--- src/rtl/shift_word_pkg.sv ---
`default_nettype none
// ============================================================================
//  Module      : shift_word_pkg
//  Description : Shared types and helpers for the shift_word_register family.
//  Revision    : 1.0 - initial release
// ============================================================================

package shift_word_pkg;

    typedef enum logic [0:0] {
        IDLE  = 1'b0,
        SHIFT = 1'b1
    } state_e;

    // Bit-counter width for a word of the given length, never narrower than 1.
    function automatic int CountWidth(input int width);
        int w;
        w = $clog2(width);
        return (w < 1) ? 1 : w;
    endfunction

endpackage

`default_nettype wire

--- src/rtl/word_hold_reg.sv ---
`default_nettype none
// ============================================================================
//  Module      : word_hold_reg
//  Description : One-entry valid/ready holding register with sticky overrun
//                flag; a word completed while the previous one is unclaimed
//                is dropped.
//  Revision    : 1.0 - initial release
// ============================================================================

module word_hold_reg
    import shift_word_pkg::*;
#(
    parameter int DATA_W = 8
) (
    input  logic              clk,
    input  logic              rst,
    input  logic              capture_i,
    input  logic [DATA_W-1:0] capture_data_i,
    input  logic              ready_i,
    input  logic              overrun_clr_i,
    output logic              valid_o,
    output logic [DATA_W-1:0] data_o,
    output logic              overrun_o
);

    logic              valid_q;
    logic [DATA_W-1:0] data_q;
    logic              overrun_q;
    logic              w_drop;

    // A capture coinciding with ready replaces the consumed word.
    assign w_drop = capture_i && valid_q && !ready_i;

    always_ff @(posedge clk) begin
        if (rst) begin
            valid_q   <= 1'b0;
            data_q    <= '0;
            overrun_q <= 1'b0;
        end else begin
            if (capture_i && !w_drop) begin
                data_q  <= capture_data_i;
                valid_q <= 1'b1;
            end else if (ready_i) begin
                valid_q <= 1'b0;
            end

            if (w_drop) begin
                overrun_q <= 1'b1;
            end else if (overrun_clr_i) begin
                overrun_q <= 1'b0;
            end
        end
    end

    assign valid_o   = valid_q;
    assign data_o    = data_q;
    assign overrun_o = overrun_q;

endmodule

`default_nettype wire

--- src/rtl/shift_word_register.sv ---
`default_nettype none
// ============================================================================
//  Module      : shift_word_register
//  Description : Full-duplex serial shifter with word framing, one-entry tx
//                buffer and valid/ready rx word output.
//                Optional: define SHIFT_WORD_REGISTER_PARITY_EN to add the
//                even-parity output word_parity.
//  Revision    : 1.0 - initial release
// ============================================================================

module shift_word_register
    import shift_word_pkg::*;
#(
    parameter int   WIDTH       = 8,
    parameter logic RESET_VALUE = 1'b0,
    parameter bit   MSB_FIRST   = 1'b0
) (
    input  logic             clk,
    input  logic             rst,
    input  logic             shift_en,
    input  logic             flush,
    input  logic             serial_in,
    output logic             serial_out,
    input  logic             load_valid,
    output logic             load_ready,
    input  logic [WIDTH-1:0] load_data,
    output logic             word_valid,
    input  logic             word_ready,
    output logic [WIDTH-1:0] word_data,
    output logic             busy,
    output logic             overrun,
    input  logic             overrun_clr
`ifdef SHIFT_WORD_REGISTER_PARITY_EN
    ,
    output logic             word_parity
`endif
);

    localparam int                 C_CNT_W      = CountWidth(WIDTH);
    localparam logic [C_CNT_W-1:0] C_LAST       = C_CNT_W'(WIDTH - 1);
    localparam logic [C_CNT_W-1:0] C_ONE        = C_CNT_W'(1);
    localparam logic [WIDTH-1:0]   C_RESET_WORD = {WIDTH{RESET_VALUE}};

    state_e             state_q;
    logic [C_CNT_W-1:0] cnt_q;
    logic [WIDTH-1:0]   shreg_q;
    logic [WIDTH-1:0]   tx_data_q;
    logic               tx_full_q;

    logic [WIDTH-1:0]   w_shifted;
    logic               w_boundary;
    logic               w_idle_load;
    logic               w_load_fire;

    generate
        if (MSB_FIRST) begin : g_msb_first
            assign w_shifted  = {shreg_q[WIDTH-2:0], serial_in};
            assign serial_out = shreg_q[WIDTH-1];
        end else begin : g_lsb_first
            assign w_shifted  = {serial_in, shreg_q[WIDTH-1:1]};
            assign serial_out = shreg_q[0];
        end
    endgenerate

    assign load_ready  = !tx_full_q && !rst;
    assign w_load_fire = load_valid && load_ready;
    assign w_boundary  = shift_en && !flush && (state_q == SHIFT) && (cnt_q == C_LAST);
    assign w_idle_load = !flush && !shift_en && (state_q == IDLE) && tx_full_q;

    always_ff @(posedge clk) begin
        if (rst) begin
            state_q   <= IDLE;
            cnt_q     <= '0;
            shreg_q   <= C_RESET_WORD;
            tx_full_q <= 1'b0;
            tx_data_q <= '0;
        end else begin
            // Acceptance needs an empty buffer and draining needs a full one,
            // so these never collide with the drains below.
            if (w_load_fire) begin
                tx_full_q <= 1'b1;
                tx_data_q <= load_data;
            end

            if (flush) begin
                state_q <= IDLE;
                cnt_q   <= '0;
            end else if (shift_en) begin
                if (w_boundary) begin
                    state_q <= IDLE;
                    cnt_q   <= '0;
                    if (tx_full_q) begin
                        shreg_q   <= tx_data_q;
                        tx_full_q <= 1'b0;
                    end else begin
                        shreg_q <= w_shifted;
                    end
                end else begin
                    state_q <= SHIFT;
                    cnt_q   <= cnt_q + C_ONE;
                    shreg_q <= w_shifted;
                end
            end else if (w_idle_load) begin
                shreg_q   <= tx_data_q;
                tx_full_q <= 1'b0;
            end
        end
    end

    assign busy = (state_q == SHIFT);

`ifdef SHIFT_WORD_REGISTER_PARITY_EN
    localparam int C_HOLD_W = WIDTH + 1;
`else
    localparam int C_HOLD_W = WIDTH;
`endif

    logic [C_HOLD_W-1:0] w_hold_in;
    logic [C_HOLD_W-1:0] w_hold_out;

`ifdef SHIFT_WORD_REGISTER_PARITY_EN
    assign w_hold_in   = {^w_shifted, w_shifted};
    assign word_data   = w_hold_out[WIDTH-1:0];
    assign word_parity = w_hold_out[WIDTH];
`else
    assign w_hold_in   = w_shifted;
    assign word_data   = w_hold_out;
`endif

    word_hold_reg #(
        .DATA_W (C_HOLD_W)
    ) u_hold (
        .clk            (clk),
        .rst            (rst),
        .capture_i      (w_boundary),
        .capture_data_i (w_hold_in),
        .ready_i        (word_ready),
        .overrun_clr_i  (overrun_clr),
        .valid_o        (word_valid),
        .data_o         (w_hold_out),
        .overrun_o      (overrun)
    );

endmodule

`default_nettype wire

--- config.mk ---
export PLATFORM = ihp-sg13g2
export DESIGN_NAME = shift_word_register
export DESIGN_NICKNAME = d
export VERILOG_FILES = /design/src/rtl/shift_word_pkg.sv /design/src/rtl/word_hold_reg.sv /design/src/rtl/shift_word_register.sv
export SDC_FILE = /design/constraint.sdc
export NUM_CORES = 1
export LEC_CHECK = 0
export ABC_AREA = 1
export BUFFER_PORTS_ARGS = -buffer_cell sg13g2_buf_2
export CAP_MARGIN = 20
export CORE_MARGIN = 25
export CORE_UTILIZATION = 59
export DETAILED_ROUTE_END_ITERATION = 12
export PLACE_DENSITY = 0.92
export SYNTH_ARGS = -nofsm -noshare
export SYNTH_HDL_FRONTEND = slang
export SYNTH_SLANG_ARGS = --single-unit
--- constraint.sdc ---
create_clock -name clk -period 1.3 [get_ports clk]
set_input_delay 0.13 -clock clk [delete_from_list [all_inputs] [get_ports clk]]
set_output_delay 0.13 -clock clk [all_outputs]
set_load 0.01 [all_outputs]
Word-level counts from Yosys, hierarchy flattened:

Index checks and enable logic that the tools add are counted.

* reductions and logical operators: 22
* shift-type cells: 0
* multiplexer cells: 16
* divide/modulo/power cells: 0
* bitwise gates (word level): 2
* magnitude comparators: 0
* eq/ne operators: 1
* multipliers: 0
* add/subtract/negate cells: 1

Operators with widths (number)
* 8-bit 2-to-1 mux: 4
* 1-bit logical AND: 11
* 1-bit 2-to-1 mux: 11
* 1-bit logical NOT: 6
* 2-bit nonzero test: 3
* 3-bit by 1-bit adder with 3-bit output, second input constant: 1
* 3-bit == test, second input constant: 1
* 3-bit 2-to-1 mux: 1
* 1-bit inverter: 2
* 2-bit AND reduction: 1
* 2-bit OR reduction: 1

* output and inout port bits: 13
* memories kept: 0
* RAM bits: 0
* latch bits: 0
* flip-flop bits (word level): 31
* bits of input ports: 16
* memory bits (read-only): 0

Depth between registers and ports, before layout:

Gate-level depths: netlist (run 1).

* word-level depth: 9
* depth in mapped cells: 7
* depth with buffers taken out: 7

Cells and area by module:

A second synthesis (run 1) with hierarchy kept.

* cell total of the unflattened synthesis: 201
* area total of the unflattened synthesis: 2946.6 sq um

Modules (own cells, without submodules)
* shift_word_register: area each 2041.2 sq um, sequential area each 1028.8 sq um, times used 1, cells an instance 141
* word_hold_reg: area each 905.4 sq um, sequential area each 489.9 sq um, times used 1, cells an instance 60

Least setup slack after synthesis (run 1):

No wires, ideal clock.

* kind: reg2reg
* from: register state_q (netlist: busy)
* to: register u_hold.data_q[1] (netlist: u_hold.data_o[1])
* required time: 1.174 ns
* data arrival time: 0.731 ns
* slack: 0.442 ns
* buffers on the path: 0
* stages on the path, launching flop included: 8
* cell sequence: dfrbpq_1 nand2_2 nor2_2 nand2_2 nor2b_2 inv_4 nor2_1 nor3_1

* cells in the longest elaborated chain, start to end: 6

RTL lines
* start: declaration: RTL line shift_word_register.sv:44 `state_e state_q;`
* start signal: assignment: RTL line shift_word_register.sv:72 `state_q <= IDLE;`
* start signal: assignment: RTL line shift_word_register.sv:86 `state_q <= IDLE;`
* start signal: assignment: RTL line shift_word_register.sv:90 `state_q <= IDLE;`
* 1-bit logical AND * (2 in series): RTL line shift_word_register.sv:67 `assign w_boundary = shift_en && !flush && (state_q == SHIFT) && (cnt_q == C_LAST);`
* 1-bit logical AND (2 in series): RTL line word_hold_reg.sv:32 `assign w_drop = capture_i && valid_q && !ready_i;`
* 1-bit logical NOT: RTL line word_hold_reg.sv:40 `if (capture_i && !w_drop) begin`
* 1-bit logical AND *: RTL line word_hold_reg.sv:40
* end signal: assignment: RTL line word_hold_reg.sv:41 `data_q <= capture_data_i;`
* end: declaration: RTL line word_hold_reg.sv:27 `logic [DATA_W-1:0] data_q;`

Every way passes the cells marked *; elsewhere a longest branch is shown, timed or not.
A chain may end at the register's enable or synchronous reset.

Worst setup path in the final report (run 1):

* from: register state_q (netlist: busy)
* to: register u_hold.data_q[2] (netlist: u_hold.data_o[2])

Same word-level chain as after synthesis.

==> reports/summary.txt, run 1 <==
Post-synth top cells = 31 x dfrbpq_1, 21 x inv_1, 20 x nor2_1, 19 x nand2_1, 17 x nor2b_1
Root Driver = buf_2
Pins Over Slew Limit = 0
Boundary Pins = 29
Final Hold Viols = 0
fill cell count = 199
Design Power = 1.820 mW
status = complete, no violations
Synth top area share = 0.5489
Core ar. = 4349 sq um
die height = 118.5 um
DRT Pass-1 Iters = 4
Gate power share = 0.070
Num Clock Sinks = 31
final setup vio count = 0
Iter 0 DRT Violations = 68
Worst-Skew Late Latency = 0.23 ns
DR vias = 1217
H-tree depth = 3
layout cell share with drive strength beyond 1 = 0.2118
CP startpoint kind = flip-flop
CP max FO = 8
Crit. End Element = flip-flop
synthesis-to-layout area growth = 21.38%
Avg Vias per Cell = 4.773
Sw Share = 0.1591
worst-case clock skew = 0.009982 ns
DP Wirelength = 3.650 mm
row count = 17
Synth Warn # = 1
diodes inserted = 0
Resized cells post-CTS = 0
CP dominant cell by count = nand2_2
Reg power frac = 0.745
CTS buffer count = 9
Overflow after GRT = 0
main area contributors after synthesis = dfrbpq_1 55%, nor2b_1 5.6%, nand3_1 5.2%
Final WS setup = 0.2590 ns
CP required = 1.39 ns
drt wl/cell = 17.41 um
RSZ-0062 raised after global routing = no
CP peak stage delay = 0.22 ns
Pleak = 76.20 nW
effective utilization at floorplan = 0.6362
Die X = 118.5 um
slew at the pin with the worst max-slew slack = 0.1711 ns
Placement Setup Slack = 0.2879 ns
post-route minimum period = 1.041 ns
pwr dens = 542.0 nW/um^2
P_int = 1.530 mW
sequential area share after synthesis = 0.5489
nets = 272
Setup TNS = 0 ns
CP max-delay cell = dfrbpq_1
#FFs+latches synth = 31
Netlist cell types = 19
vias in the first global route = 1296
max-fanout violation count = 0
Buffers on Ports = 28
largest net degree at the start of global routing = 9
antenna violations before repair = 0
FF+latch area = 1519 sq um
max_slew headroom = 0.9318
main flop type after synthesis = dfrbpq_1
Fmax achieved = 960.6 MHz
Max-Cap Viols = 0
top-count cell post-synth = dfrbpq_1
ANT nets after route = 0
routed wire length = 4.440 mm
Synth area leader = dfrbpq_1
clock power share = 0.185
GRT Total Usage = 0.04882
first-pass GRT wire length = 7.380 mm
NetSw = 0.2897 mW
final hold slack = 0.05841 ns
synthesized cell area = 2767 sq um
DRC errors left = 0
worst-path cell chain = nand2_2 -> nor2_2 -> nand2_2 -> nor2b_2 -> buf_1 -> nor2_1 -> nor3_1
syn_area_per_cell = 15.20 sq um
setup bufs post-CTS = 0
die area = 14040 sq um
n_taps = 0
area of the multi-input gates = 1058 sq um
crit path kind = flip-flop to flip-flop
worst vdd rail ir drop = 5114 uV
hold buffer count at CTS = 0
placer congestion estimate = 0.5069
TritonCTS clock tree = done
clk slew on worst S/H paths = 0.06 ns
CTS Buffer Depth = 2
period utilization = 0.8008
cells after synthesis = 182
class of the worst hold path = input pin to flip-flop
worst path arrival time = 1.13 ns
-- logic make-up after synthesis --
group	share of synthesized area
buffers and inverters	0.06623
AO/OA/AOI/OAI	0.06557
AND/OR/NAND/NOR	0.3167
flip-flops	0.5489
other	0.002623
-- path summary, 6_finish.rpt --
check,start,to,slack (ns),depth (start not counted)
setup / recovery,busy$_SDFFE_PP0P_,u_hold.data_o[2]$_SDFFE_PP0P_,0.26,7
hold / removal,rst,u_hold.valid_o$_SDFFE_PP0P_,0.06,2
setup reg to reg,busy$_SDFFE_PP0P_,u_hold.data_o[2]$_SDFFE_PP0P_,0.26,7
hold reg to reg,tx_data_q[4]$_SDFFE_PP0P_,tx_data_q[4]$_SDFFE_PP0P_,0.30,2
-- routing by layer --
layer / part of all wire / track usage / vias up / wire length [um]
Metal1: - / - / 712 / -
Metal2: 0.53 / 0.1263 / 495 / 2355
Metal3: 0.46 / 0.07501 / 10 / 2045
Metal4: 0.0088 / 0 / 0 / 39
Metal5: 0 / 0 / - / 0
-- critical path, delay by kind of cell, from the launching register on --
family                 cells  cell delay, ns
AND/OR/NAND/NOR            6            0.49
flip-flops                 1            0.22
buffers and inverters      1            0.17
-- cell usage in the layout (no fill, tap or decap) --
| master | netlist | final |
|---|---|---|
| nor2_1 | 20 | 20 |
| a21oi_1 | 11 | 11 |
| tiehi | 1 | 31 |
| nand2b_1 | 4 | 4 |
| o21ai_1 | 9 | 9 |
| buf_1 | 2 | 9 |
| inv_1 | 21 | 22 |
| nand3_1 | 16 | 16 |
| nor3_2 | 1 | 1 |
| nand2_2 | 6 | 6 |
| nor2_2 | 5 | 5 |
| inv_4 | 2 | 2 |
| nor2b_1 | 17 | 17 |
| nor2b_2 | 1 | 1 |
| nor3_1 | 12 | 12 |
| inv_2 | 2 | 2 |
| dfrbpq_1 | 31 | 31 |
| buf_2 | 2 | 37 |
| nand2_1 | 19 | 19 |
-- through the flow --
stage,utilization,cell area (sq um),instances
floorplan,-,2985,212
global placement,0.7522,3271,245
detailed placement,0.7522,3271,245
CTS,0.7722,3358,255
global route,0.7722,3358,255
finish,0.7722,3358,255
-- power by group through the flow --
stage / clock network [mW] / registers [mW] / logic (mW)
CTS: 0.346 / 1.35 / 0.127
global placement: 0 / 1.37 / 0.122
finish: 0.337 / 1.36 / 0.128
detailed placement: 0 / 1.37 / 0.126
floorplan: 0 / 1.37 / 0.0868
global route: 0.391 / 1.36 / 0.146
-- registers in the layout, indices dropped and copies added (netlist names) --
name	count
u_hold.data_o	8
u_hold.valid_o	1
tx_full_q	1
cnt_q	3
busy	1
tx_data_q	8
u_hold.overrun_o	1
shreg_q	8
-- layout make-up --
type / instances / area share
multi-input combinational: 121 / 0.3150
tie: 31 / 0.06699
timing repair buffer: 37 / 0.09508
clock inverter: 1 / 0.001621
inverter: 25 / 0.04484
clock buffer: 9 / 0.02431
sequential: 31 / 0.4522
No activity file was read; power rests on OpenSTA's default activity.
==> run 2, diff against run 1 <==
Settings changed: ABC_AREA 1 to 0, CORE_UTILIZATION 59 to 50, PLACE_DENSITY 0.92 to 0.83.
Clock period 1.3 ns to 0.95 ns, I/O delays scaled along.
==> run 2 against run 1 <==
Against the previous run:
- flip-flop and latch count is the same
- critical path depth shrank 2
- power grew 46%
- critical path type unchanged
- synthesized cell count shrank 12%
- core utilization shrank 10 points
- design area grew 4.6%
- via count grew 5.3%
- clock skew shrank 0.0049 ns
- largest cell class unchanged
==> reports/summary.txt, run 2 <==
status = complete, no violations
crit path kind = flip-flop to flip-flop
final setup vio count = 0 (unchanged)
Overflow after GRT = 0 (unchanged)
main area contributors after synthesis = dfrbpq_1 56%, a21oi_1 7.7%, nand2_1 6.1%
DRT Pass-1 Iters = 5 (+1)
Final Hold Viols = 0 (unchanged)
worst-path cell chain = nand2_2 -> nor4_2 -> buf_4 -> nand2_2 -> a21oi_2
Iter 0 DRT Violations = 65 (-4.4%)
Root Driver = buf_4
Netlist cell types = 29 (+10)
CP max-delay cell = nor4_2
Reg power frac = 0.698 (-0.047)
DR vias = 1281 (+5.3%)
Die X = 123.8 um (+4.5%)
worst path arrival time = 1.01 ns (-0.12 ns)
nets = 263 (-3.3%)
CP max FO = 8 (unchanged)
drt wl/cell = 18.79 um (+7.9%)
Num Clock Sinks = 31 (unchanged)
DP Wirelength = 3.602 mm (-1.3%)
largest net degree at the start of global routing = 9 (unchanged)
class of the worst hold path = input pin to flip-flop
pwr dens = 755.0 nW/um^2 (+39%)
max-fanout violation count = 0 (unchanged)
Setup TNS = 0 ns (unchanged)
worst-case clock skew = 0.005105 ns (-0.004877 ns)
top-count cell post-synth = dfrbpq_1
xor/xnor cell area share of the yosys netlist = 0.01600 (+0.01600)
routed wire length = 4.623 mm (+4.1%)
Pleak = 120.4 nW (+58%)
CP startpoint kind = flip-flop
Synth top area share = 0.5580 (+0.009155)
Gate power share = 0.064 (-0.006)
RSZ-0062 raised after global routing = yes
Max-Cap Viols = 0 (unchanged)
diodes inserted = 0 (unchanged)
TritonCTS clock tree = done
worst hold path stage count = 3 (+1)
cells after synthesis = 161 (-12%)
GRT Total Usage = 0.04266 (-0.006165)
Compound-Gate Fraction of Synth Area = 0.1653 (+0.09975)
NetSw = 0.4049 mW (+40%)
clk slew on worst S/H paths = 0.04 ns (-0.02 ns)
clock power share = 0.239 (+0.054)
layout cell share with drive strength beyond 1 = 0.2724 (+0.06059)
commonest non-fill, non-tap cell in the layout = buf_2
placed cell area = 3275 sq um (+0.11%)
CTS buffer count = 9 (unchanged)
R2R depth = 5 (-2)
Crit. End Element = flip-flop
worst vdd rail ir drop = 5579 uV (+9.1%)
Sw Share = 0.1527 (-0.006453)
n_taps = 0 (unchanged)
die area = 15320 sq um (+9.1%)
Design Power = 2.652 mW (+46%)
worst path buffer plus inverter count = 1 (unchanged)
post-route minimum period = 0.9257 ns (-0.1153 ns)
CP peak stage delay = 0.21 ns (about the same)
ANT nets after route = 0 (unchanged)
H-tree depth = 3 (unchanged)
Boundary Pins = 29 (unchanged)
Post-synth top cells = 31 x dfrbpq_1, 23 x a21oi_1, 23 x nand2_1, 12 x nor2_1, 11 x nand2b_1
first-pass GRT wire length = 7.480 mm (+1.4%)
synthesized cell area = 2722 sq um (-1.6%)
DRC errors left = 0 (unchanged)
Synth area leader = dfrbpq_1
Synth Warn # = 1 (unchanged)
row count = 19 (+2)
worst hold endpoint = tx_data_q[6]$_SDFFE_PP0P_
crit-path leading delay family = simple AND/OR/NAND/NOR gates
CP dominant cell by count = nand2_2
die height = 123.8 um (+4.5%)
sequential area share after synthesis = 0.5580 (+0.009155)
Worst-Skew Late Latency = 0.21 ns (-0.02 ns)
Avg Vias per Cell = 5.207 (+9.1%)
synthesis-to-layout area growth = 29.07%
post-synthesis mux area share = 0 (unchanged)
commonest cells after routing, fill and taps aside = 32 x buf_2, 31 x tiehi, 27 x dfrbpq_1
hold_sp = load_data[6]
Core ar. = 5240 sq um (+20%)
#FFs+latches synth = 31 (unchanged)
Pins Over Slew Limit = 0 (unchanged)
antenna violations before repair = 0 (unchanged)
placer congestion estimate = 0.4592 (-9.4%)
syn_area_per_cell = 16.90 sq um (+11%)
final hold slack = 0.05266 ns (-0.005746 ns)
Fmax achieved = 1080 MHz (+12%)
period utilization = 0.9744 (+0.1736)
CP required = 1.04 ns (-0.35 ns)
Final Cell Area = 3513 sq um (+4.6%)
main flop type after synthesis = dfrbpq_1
reg-to-reg startpoint = cnt_q[2]$_SDFFE_PP0P_
P_int = 2.247 mW (+47%)
Reg2Reg Capture Point = u_hold.data_o[4]$_SDFFE_PP0P_
Buffers on Ports = 28 (unchanged)
effective utilization at floorplan = 0.5194 (-0.1168)
CTS Buffer Depth = 2 (unchanged)
Worst R2R Setup Slack = 0.02 ns (-0.23 ns)
simple-gate share of the synthesized area = 0.2060 (-0.1107)
largest family of logic cells by synthesized area = simple AND/OR/NAND/NOR gates
vias in the first global route = 1256 (-3.1%)
max_slew headroom = 0.9257 (-0.006019)
slew at the pin with the worst max-slew slack = 0.1862 ns (+0.01509 ns)
[run 2: changes by cell type in the layout (fill, tap and decap cells not counted), moves of 5 or more]
cell and change:
nor3_1 -9, nand2b_1 +7, nor2_1 -8, inv_1 -12
nor2b_1 -15, nor2_2 -5, buf_2 -5, a221oi_1 +8
buf_4 +10, nand3_1 -15, a21oi_1 +9, a21oi_2 +5
buf_1 +11
[run 2: what timing repair did]
| action | in CTS | in global routing |
|---|---|---|
| setup endpoints to repair | 9 | 16 |
| gates resized for setup | 3 | 13 |
| pin swaps | 0 | 4 |
| setup buffers | 0 | 6 |
| hold buffers | 0 | 0 |
[run 2: per-stage QoR]
stage          setup WS [ns]  std cells    util
5_1_grt             -0.04316        246  0.6704
2_1_floorplan        0.01415        191       -
3_3_place_gp        0.009407        230  0.6250
4_1_cts             0.006853        240  0.6530
3_5_place_dp        0.002907        230  0.6250
6_report             0.02428        246  0.6704
[run 2: cell type report]
cell class	instances	area, sq um
Timing Repair Buffer	54	473.6
Multi-Input combinational cell	110	1096
Tie cell	31	225.0
Inverter	10	56.25
Clock inverter	1	5.443
Fill cell	281	1727
Sequential cell	31	1526
Clock buffer	9	130.6
[run 2: power groups by stage]
stage	clock, mW	combinational (mW)	sequential [mW]
2_1_floorplan	0	0.0995	1.86
6_report	0.634	0.169	1.85
4_1_cts	0.655	0.162	1.85
3_5_place_dp	0	0.160	1.86
5_1_grt	0.723	0.192	1.85
3_3_place_gp	0	0.157	1.86
[run 2: routing by layer]
metal | vias to the layer above | track usage | routed length, um
Metal5 | - | 0 | 0
Metal4 | 0 | 0 | 104
Metal3 | 18 | 0.06587 | 1929
Metal2 | 556 | 0.1098 | 2589
Metal1 | 707 | - | -
[run 2: logic make-up after synthesis]
logic type | count (synthesis)
buf+inv | 19
compound gates | 43
simple gates | 64
xor+xnor | 3
other cells | 1
flops | 31
[run 2: worst max path at each step]
stage,from,end,slack [ns],cells past startpoint
finish,cnt_q[2]$_SDFFE_PP0P_,u_hold.data_o[4]$_SDFFE_PP0P_,0.02,5
global route,cnt_q[2]$_SDFFE_PP0P_,u_hold.data_o[1]$_SDFFE_PP0P_,-0.04,5
CTS,cnt_q[1]$_SDFFE_PP0P_,u_hold.data_o[2]$_SDFFE_PP0P_,0.007,5
detailed placement,cnt_q[0]$_SDFFE_PP0P_,u_hold.data_o[7]$_SDFFE_PP0P_,0.003,5
global placement,cnt_q[0]$_SDFFE_PP0P_,tx_full_q$_SDFF_PP0_,0.009,5
floorplan,busy$_SDFFE_PP0P_,u_hold.data_o[6]$_SDFFE_PP0P_,0.01,5
[run 2: worst register-to-register path, stage by stage, from the launching register on]
cell and delay, ns:
dfrbpq_2 0.19, nand2_2 0.08, nor4_2 0.21, buf_4 0.18, nand2_2 0.07, a21oi_2 0.07
==> run 3, diff against run 2 <==
Settings changed: CAP_MARGIN 20 to 25, MAX_ROUTING_LAYER set to Metal4, SKIP_LAST_GASP set to 1.
==> run 3 against run 2 <==
Against the previous run:
- clock power about the same
- highest routed layer unchanged
- largest power group unchanged
- core utilization down 0.45 points
- worst hold slack improved by 0.0013 ns
==> reports/summary.txt, run 3 (synthesized netlist as in run 2, its figures left out) <==
status = complete, no violations
DRC errors left = 0 (unchanged)
largest net degree at the start of global routing = 9 (unchanged)
Final WS setup = 0.02040 ns (-0.003878 ns)
max-fanout violation count = 0 (unchanged)
Worst R2R Setup Slack = 0.02 ns (about the same)
Worst-Skew Late Latency = 0.21 ns (about the same)
Metal4 Use GR = 0 (unchanged)
CP required = 1.04 ns (about the same)
H-tree depth = 3 (unchanged)
gr busiest metal = Metal2
final setup vio count = 0 (unchanged)
Metal3 Track Usage GR = 0.06633 (+0.0004575)
pwr dens = 758.9 nW/um^2 (+0.52%)
Overflow after GRT = 0 (unchanged)
Num Clock Sinks = 31 (unchanged)
ANT nets after route = 0 (unchanged)
DRT Pass-1 Iters = 4 (-1)
Core ar. = 5240 sq um (unchanged)
commonest cells after routing, fill and taps aside = 32 x buf_2, 31 x tiehi, 28 x dfrbpq_1
commonest non-fill, non-tap cell in the layout = buf_2
post-layout util = 0.6659 (-0.004501)
vias in the first global route = 1267 (+0.88%)
nets = 260 (-1.1%)
Final Hold Viols = 0 (unchanged)
worst vdd rail ir drop = 5571 uV (-0.15%)
crit path kind = flip-flop to flip-flop
Pins Over Slew Limit = 0 (unchanged)
RSZ-0062 raised after global routing = yes
diodes inserted = 0 (unchanged)
Root Driver = buf_4
period utilization = 0.9785 (+0.004082)
clk slew on worst S/H paths = 0.04 ns (about the same)
DP Wirelength = 3.602 mm (unchanged)
Placement Setup Slack = 0.002907 ns (unchanged)
max_slew headroom = 0.9280 (+0.002210)
worst-case clock skew = 0.004931 ns (-0.0001734 ns)
post-route minimum period = 0.9296 ns (+0.003878 ns)
hold buffer count at CTS = 0 (unchanged)
fill cell count = 283 (+0.71%)
die area = 15320 sq um (unchanged)
drt wl/cell = 18.97 um (+0.95%)
area of the multi-input gates = 1096 sq um (unchanged)
effective utilization at floorplan = 0.5194 (unchanged)
row count = 19 (unchanged)
worst path arrival time = 1.02 ns (about the same)
Iter 0 DRT Violations = 44 (-32%)
die height = 123.8 um (unchanged)
CTS buffer count = 9 (unchanged)
antenna violations before repair = 0 (unchanged)
Max-Cap Viols = 0 (unchanged)
DR vias = 1260 (-1.6%)
Fmax achieved = 1076 MHz (-0.42%)
Avg Vias per Cell = 5.185 (-0.43%)
Crit. End Element = flip-flop
first-pass GRT wire length = 7.480 mm (unchanged)
routed wire length = 4.610 mm (-0.28%)
placer congestion estimate = 0.5624 (+22%)
Buffers on Ports = 28 (unchanged)
slew at the pin with the worst max-slew slack = 0.1806 ns (-0.005541 ns)
class of the worst hold path = input pin to flip-flop
CP max FO = 8 (unchanged)
layout cell share with drive strength beyond 1 = 0.2716 (-0.0007528)
Boundary Pins = 29 (unchanged)
GRT Total Usage = 0.05914 (+0.01648)
Die X = 123.8 um (unchanged)
synthesis-to-layout area growth = 28.20%
FF+latch area = 1524 sq um (-0.12%)
TritonCTS clock tree = done
n_taps = 0 (unchanged)
CTS Buffer Depth = 2 (unchanged)
CP startpoint kind = flip-flop
Pleak = 121.2 nW (+0.64%)
Metal2 usage = 0.1089 (-0.0008929)
run 3: changes by cell type in the layout (fill, tap and decap cells not counted), sizes merged:
cell  change
buf       -3
run 3: critical path, cell delays in order (launching register included):
cell	delay [ns]
dfrbpq_2	0.20
nand2b_2	0.09
nor4_2	0.21
buf_4	0.18
nand2b_1	0.08
a21oi_1	0.05
run 3: layout make-up:
type	count	area share
clock buffers	9	0.03744
clock inverters	1	0.001560
inverters	10	0.01612
multi-input cells	110	0.3141
flip-flops and latches	31	0.4368
tie cells	31	0.06448
repair buffers	51	0.1295
run 3: metrics by stage:
stage | hold WS, ns | instances | power [mW] | area [sq um] | setup TNS, ns
detailed placement | 0.2684 | 230 | 2.025 | 3275 | 0
global placement | 0.2680 | 230 | 2.019 | 3275 | 0
floorplan | 0.1536 | 191 | 1.962 | 2939 | 0
CTS | 0.04425 | 240 | 2.663 | 3420 | -0.003480
global route | 0.03881 | 243 | 2.763 | 3489 | -0.3288
finish | 0.05400 | 243 | 2.648 | 3489 | 0
run 3: power by group:
part | total, mW | switching, mW | internal, mW
logic | 0.166 | 0.0991 | 0.0673
registers | 1.85 | 0.0202 | 1.83
clock network | 0.632 | 0.283 | 0.348
total | 2.65 | 0.402 | 2.25
run 3: final timing paths:
| kind | start | end | cells after the start |
|---|---|---|---|
| setup / recovery | busy$_SDFFE_PP0P_ | u_hold.data_o[0]$_SDFFE_PP0P_ | 5 |
| hold / removal | load_data[2] | tx_data_q[2]$_SDFFE_PP0P_ | 3 |
| setup reg to reg | busy$_SDFFE_PP0P_ | u_hold.data_o[0]$_SDFFE_PP0P_ | 5 |
| hold reg to reg | shreg_q[1]$_SDFFE_PP0P_ | u_hold.data_o[0]$_SDFFE_PP0P_ | 2 |
run 3: timing repair:
action | in CTS | in global routing
gates resized for setup | 2 | 13
setup buffers | 0 | 3
pin swaps | 0 | 3
endpoints found under the setup margin | 9 | 18
run 3: metal layers:
metal	vias to the layer above	wire length, um	share of wire
Metal5	-	0	0
Metal4	0	68	0.015
Metal2	545	2630	0.57
Metal3	13	1911	0.41
Metal1	702	-	-
